[src/rtl/gb_joypad_input.sv]
// gb_joypad_input: polls an SNES serial pad and presents it as the Game Boy JOYP register
module gb_joypad_input #(
  parameter int POLL_DIV     = 450000,
  parameter int LATCH_CYCLES = 324,
  parameter int HALF_BIT     = 162
) (
  input  logic        clock,
  input  logic        reset,
  input  logic        controller_data,
  output logic        controller_latch,
  output logic        controller_clock,
  input  logic        mem_enable,
  input  logic        rd_n,
  input  logic        wr_n,
  input  logic [15:0] A,
  input  logic [7:0]  di,
  output logic [7:0]  dout,
  input  logic        int_ack,
  output logic        int_req,
  output logic [7:0]  button_state
);
  localparam int CW = $clog2(LATCH_CYCLES > HALF_BIT ? LATCH_CYCLES : HALF_BIT);
  localparam int PW = $clog2(POLL_DIV);
  localparam logic [CW-1:0] LAT_LAST  = CW'(LATCH_CYCLES - 1);
  localparam logic [CW-1:0] HB_LAST   = CW'(HALF_BIT - 1);
  localparam logic [PW-1:0] POLL_LAST = PW'(POLL_DIV - 1);

  typedef enum logic [2:0] {IDLE, LATCH, HIGH, LOW, DONE} state_t;

  state_t        state_q, state_d;
  logic [PW-1:0] poll_q, poll_d;
  logic [CW-1:0] cnt_q, cnt_d;
  logic [3:0]    bit_q, bit_d;
  logic [15:0]   raw_q, raw_d;
  logic [1:0]    sync_q, sync_d;
  logic [7:0]    btn_q, btn_d;
  logic [1:0]    sel_q, sel_d;
  logic          wr_n_q, wr_n_d;
  logic [3:0]    nib_q, nib_d;
  logic          int_q, int_d;
  logic          hit, cnt_last;
  logic [3:0]    nib;
  logic          unused_rd_n;

  assign unused_rd_n  = rd_n;
  assign hit          = mem_enable && A == 16'hFF00;
  assign nib          = (sel_q[0] ? 4'h0 : btn_q[3:0]) | (sel_q[1] ? 4'h0 : btn_q[7:4]);
  assign dout         = hit ? {2'b11, sel_q, ~nib} : 8'hFF;
  assign cnt_last     = cnt_q == (state_q == LATCH ? LAT_LAST : HB_LAST);
  assign button_state = btn_q;
  assign int_req      = int_q;

  // FSM state register
  always_ff @(posedge clock or posedge reset) begin
    if (reset) state_q <= IDLE;
    else       state_q <= state_d;
  end

  // FSM next state: latch, then 16 high/low shift periods, then one commit cycle
  always_comb begin
    state_d = state_q;
    unique case (state_q)
      IDLE:    state_d = poll_q == '0 ? LATCH : IDLE;
      LATCH:   state_d = cnt_last ? HIGH : LATCH;
      HIGH:    state_d = cnt_last ? LOW : HIGH;
      LOW:     state_d = cnt_last ? (bit_q == 4'd15 ? DONE : HIGH) : LOW;
      DONE:    state_d = IDLE;
      default: state_d = IDLE;
    endcase
  end

  // FSM outputs to the controller header
  always_comb begin
    controller_latch = state_q == LATCH;
    controller_clock = state_q != LOW;
  end

  // Datapath next values: poll timer, shift capture, frame commit, JOYP select and interrupt
  always_comb begin
    sync_d = {sync_q[0], controller_data};
    poll_d = poll_q == POLL_LAST ? '0 : poll_q + PW'(1);
    cnt_d  = (state_d != state_q || state_q == IDLE) ? '0 : cnt_q + CW'(1);
    bit_d  = state_q == LATCH ? 4'd0 : (state_q == LOW && cnt_last) ? bit_q + 4'd1 : bit_q;
    raw_d  = raw_q;
    if (state_q == HIGH && cnt_last) raw_d[bit_q] = sync_q[1];
    btn_d  = (state_q == DONE && &raw_q[15:12])
           ? {~raw_q[3], ~raw_q[2], ~raw_q[0], ~raw_q[8], ~raw_q[5], ~raw_q[4], ~raw_q[6], ~raw_q[7]}
           : btn_q;
    wr_n_d = wr_n;
    sel_d  = (hit && !wr_n && wr_n_q) ? di[5:4] : sel_q;
    nib_d  = nib;
    int_d  = |(nib & ~nib_q) ? 1'b1 : int_ack ? 1'b0 : int_q;
  end

  // Datapath registers
  always_ff @(posedge clock or posedge reset) begin
    if (reset) begin
      sync_q <= '0;
      poll_q <= '0;
      cnt_q  <= '0;
      bit_q  <= '0;
      raw_q  <= '0;
      btn_q  <= '0;
      wr_n_q <= 1'b1;
      sel_q  <= 2'b11;
      nib_q  <= '0;
      int_q  <= 1'b0;
    end else begin
      sync_q <= sync_d;
      poll_q <= poll_d;
      cnt_q  <= cnt_d;
      bit_q  <= bit_d;
      raw_q  <= raw_d;
      btn_q  <= btn_d;
      wr_n_q <= wr_n_d;
      sel_q  <= sel_d;
      nib_q  <= nib_d;
      int_q  <= int_d;
    end
  end
endmodule

[config.mk]
export PLATFORM = asap7
export DESIGN_NAME = gb_joypad_input
export DESIGN_NICKNAME = d
export VERILOG_FILES = /design/src/rtl/gb_joypad_input.sv
export SDC_FILE = /design/constraint.sdc
export NUM_CORES = 1
export LEC_CHECK = 0
export BUFFER_PORTS_ARGS = -buffer_cell BUFx2_ASAP7_75t_R
export CORE_ASPECT_RATIO = 0.75
export CORE_UTILIZATION = 60
export CORNER = BC
export DETAILED_ROUTE_END_ITERATION = 16
export PLACE_DENSITY = 0.81
export SLEW_MARGIN = 40
export SYNTH_ARGS = -nofsm -noshare
export SYNTH_HDL_FRONTEND = slang
export SYNTH_SLANG_ARGS = --single-unit
[constraint.sdc]
# times in ps, capacitances in fF
create_clock -name clock -period 740 [get_ports clock]
set_clock_uncertainty 15 [all_clocks]
set_input_delay 222 -clock clock [delete_from_list [all_inputs] [get_ports clock]]
set_output_delay 222 -clock clock [all_outputs]
set_load 10 [all_outputs]
-- Word-level counts from Yosys, hierarchy flattened
Cells that the tools add are included.
- bits in latches: 0
- memories: 0
- register bits after elaboration: 69
- word-level logic and storage cells: 72
- RAM bits: 0
- bits in read-only memories: 0
- input port bits: 31
- shift-type cells: 0
- equality and inequality tests: 10
- muxes and demuxes: 19
- multiply operators: 0
- div/mod/pow operators: 0
- $lt $le $gt $ge: 2
- bitwise operators: 12
- reduce and logical (&&, ||, !) cells: 15
- add/sub/neg operators: 3
- operators by type and width (operator ; number):
    $add A19 B1 Y19 const B ; 1
    $eq A19 B19 Y1 const B ; 1
    $logic_not A19 Y1 ; 1
    $mux W19 ; 1
    $mux W9 ; 2
    $bwmux W16 ; 1
    $eq A16 B16 Y1 const B ; 1
    $mux W4 ; 4
    $pmux W3 S4 ; 1
    $add A9 B1 Y9 const B ; 1
    $eq A9 B9 Y1 ; 1
    $not A1 Y1 ; 8
    $not A4 Y4 ; 2
    $logic_and A1 B1 Y1 ; 7
    $eq A3 B2 Y1 const B ; 2
    $mux W3 ; 2
    $mux W6 ; 1
    $lt A4 B5 Y1 const B ; 1
    $mux W1 ; 5
    $add A4 B1 Y4 const B ; 1
    $and A4 B4 Y4 ; 1
    $demux W1 S4 ; 1
    $eq A4 B4 Y1 const B ; 1
    $ge A4 B1 Y1 const B ; 1
    12 further kinds ; 13

-- Depth between registers and ports, before layout
- depth after elaboration: 8
- gate-level depth with buffers: 7
- gate-level depth less buffers: 5

-- Least setup slack after synthesis
No wires, ideal clock.
- kind: in2out
- from: in A[9]
- to: out dout[0]
- required time: 503.0 ps
- cell stages on the path: 5
- data arrival time: 345.0 ps
- path slack: 158.0 ps
- path buffers: 1
- cell sequence: AND4x1 AND5x1 AND3x1 BUFx2 NAND2x1
- longest elaborated chain between the ends: 3
- RTL lines (what ; RTL line ; source):
    from (decl) ; 15 ; input logic [15:0] A,
    $eq A16 B16 Y1 ; 46 ; assign hit = mem_enable && A == 16'hFF00;
    $logic_and A1 B1 Y1 ; 46 ;
    $mux W6 ; 48 ; assign dout = hit ? {2'b11, sel_q, ~nib} : 8'hFF;
    to (decl) ; 17 ; output logic [7:0] dout,
Every way passes these cells.

-- Worst setup path in the final report
- from: in A[10]
- to: out dout[2]
Same word-level chain as after synthesis.

==> reports/qor.txt <==
Max IR drop VDD = 1220 uV
wl on M2 = 307 um
register area share after synthesis = 49.4%
Net Sw Power = 0.0000568 W
setup TNS = 0 ps
Cells after Synth = 329
CTS Buf Count = 9
Reg clk slew, reported paths = 23 ps
CP Capture Type = output port
DR vias = 3490
Die Wd = 12.5 um
Tot GR Track Use = 8.80%
Inserted Diodes = 0
largest net degree at the start of global routing = 26
Required @ worst endpoint = 503 ps
fraction of layout cells with a size suffix above 1 = 25.2%
WL M3 = 421 um
synth unique cells = 36
Ys Warns = 1
DR WL/cell = 1.77 um
Placed Cells = 472
H-tree Lvls = 3
vias per cell = 7.15
Die H = 9.90 um
Synth Flop Type = DFFASRHQNx1
Routed WL = 865 um
Synth Register Bits = 65
P_leak = 27.4 nW
TritonCTS clock tree = done
post-CTS resize count = 0
CTS Hold Buffers Added = 0
DRT iter0 DRCs = 94
synth top area cells = DFFASRHQNx1, NAND2x1, AND3x1
WS Path Type = primary input to output port
cell area after placement = 56.3 um2
Final Non-Filler Cells = 488
ys async rst share = 100%
outcome = finished, final reports clean
M4 wire length = 92 um
vias in the first global route = 3153
grt total ovfl = 0
Gate power share = 6.0%
CP arrival = 368 ps
fillcell total = 397
Hold WC Path Type = flip-flop to flip-flop
final max-slew violation count = 0
Hold WS = 16.7 ps
DRC violations left = 0
worst-case clock buffer depth = 2
Synth top area share = 49.4%
postcts setup bufs = 0
Cell Area, Synth = 49.9 um2
Worst Tran Pin Value = 108 ps
first-pass detailed-route iteration total = 5
fmax = 1.65 GHz
Power per Cell Area = 3340 nW/um2
core area = 79.2 um2
internal power = 0.000137 W
die area = 124 um2
worst skew pair latency = 46 ps
ANT nets after route = 0
Reg power frac = 40.3%
Final nets = 458
most common cell in the netlist = DFFASRHQNx1
gpl congestion = 0.606
clock power share = 53.7%
leading area contributor after synthesis = DFFASRHQNx1
pre-CTS setup slack = 136 ps
crit path launch type = primary input
most frequent cells after synthesis = DFFASRHQNx1, INVx1, NAND2x1, AND3x1
RSZ-0062 raised after global routing = false
Net Sw Frac = 29.3%
MaxCap Viol Count = 0
first-pass GRT wire length = 1.42 mm
row count = 28
relative max-transition margin = 66.1%
syn avg cell area = 0.152 um2
Initial Util = 63.0%
Ports = 50
Post-DP HPWL = 651 um
fin crit share = 81.7%
Buffers on Ports = 40
final worst path period need = 605 ps
setup violators final = 0
final hold violations = 0
Layout area overhead = 16.5%
CTS root buffer = BUFx2
clk sinks = 65
worst setup margin = 135 ps
Finished Cell Area = 58.1 um2
crit-path max FO = 9
power by group through the flow:
stage	clock [W]	combinational (W)	sequential, W
finish	0.000104	0.0000116	0.0000783
global placement	0	0.00000990	0.0000810
CTS	0.000105	0.0000115	0.0000783
global route	0.000109	0.0000123	0.0000783
floorplan	0	0.00000727	0.0000808
detailed placement	0	0.0000115	0.0000809
placed cells by master (no fill, tap or decap):
master / netlist / final
INVx2: 1 / 2
BUFx12: 0 / 4
OR3x2: 1 / 1
OR5x1: 6 / 6
XNOR2x2: 2 / 2
AOI21x1: 13 / 13
AO22x1: 4 / 4
AO21x1: 5 / 5
AND4x1: 16 / 16
XNOR2x1: 1 / 1
XOR2x2: 8 / 8
OR4x2: 1 / 1
OA211x2: 5 / 5
OR4x1: 16 / 16
AND5x1: 10 / 10
BUFx2: 15 / 50
AND2x4: 1 / 1
AND5x2: 1 / 1
TIEHIx1: 1 / 67
AND2x2: 10 / 10
OR3x1: 15 / 15
OAI21x1: 12 / 12
NAND2x1: 26 / 26
INVx1: 32 / 31
BUFx16f: 0 / 2
AO221x1: 1 / 1
INVx4: 0 / 2
NOR2x1: 10 / 10
NOR3x1: 3 / 3
DFFASRHQNx1: 65 / 65
AO222x2: 1 / 1
OA22x2: 1 / 1
OR2x2: 6 / 6
NOR2x2: 1 / 1
OA21x2: 11 / 11
AND3x1: 22 / 22
stage by stage:
step	total power, W	utilization [%]
global placement	0.0000909	70.2
detailed placement	0.0000925	71.0
finish	0.000194	73.4
floorplan	0.0000880	-
CTS	0.000195	73.4
global route	0.000200	73.4
layout make-up:
cell class / count / area, um2 / share of cell area [%]
flip-flops and latches: 65 / 24.6 / 42.4
multi-input cells: 209 / 22.0 / 37.9
repair buffers: 42 / 3.56 / 6.12
tie cells: 67 / 2.93 / 5.04
clock buffers: 14 / 1.66 / 2.86
well taps: 56 / 1.63 / 2.81
inverters: 33 / 1.47 / 2.53
clock inverters: 2 / 0.175 / 0.301
metal layers:
metal  vias up  global-route usage [%]  share of wire [%]
M1        1289                       -                  -
M2        1902                    20.4                 35
M3         253                    16.5                 49
M4          46                    2.83                 11
M5           0                    3.83                5.1
M6           0                       0                  0
M7           -                       0                  0
worst max-delay path, stage by stage:
cell and delay [ps]:
BUFx2 10, AND4x1 21, AND5x1 30, AND3x1 43
NAND2x1 10, BUFx2 27
flip-flops by register name, summed over array words and instances (netlist names):
name,cells
poll_q,19
nib_q,4
wr_n_q,1
int_req,1
cnt_q,9
sync_q,2
raw_q,12
bit_q,4
button_state,8
sel_q,2
state_q,3
kinds of logic after synthesis:
family,share of synthesized area [%]
xor+xnor,3.57
other cells,0.0877
flops,49.4
compound gates,12.1
buf+inv,6.34
simple gates,28.5
worst paths after layout:
| check | cells past startpoint | endpoint | start | slack, ps |
|---|---|---|---|---|
| hold reg to reg | 1 | sync_q[1] | sync_q[0] | 17 |
| setup reg to reg | 5 | poll_q[12] | poll_q[0] | 499 |
| setup / recovery | 6 | dout[2] | A[10] | 135 |
| hold / removal | 1 | sync_q[1] | sync_q[0] | 17 |
| min in group asynchronous | 2 | poll_q[7] | reset | 169 |
| max in group asynchronous | 4 | sel_q[0] | reset | 463 |
Note: power is estimated with default switching activity, not from simulation.
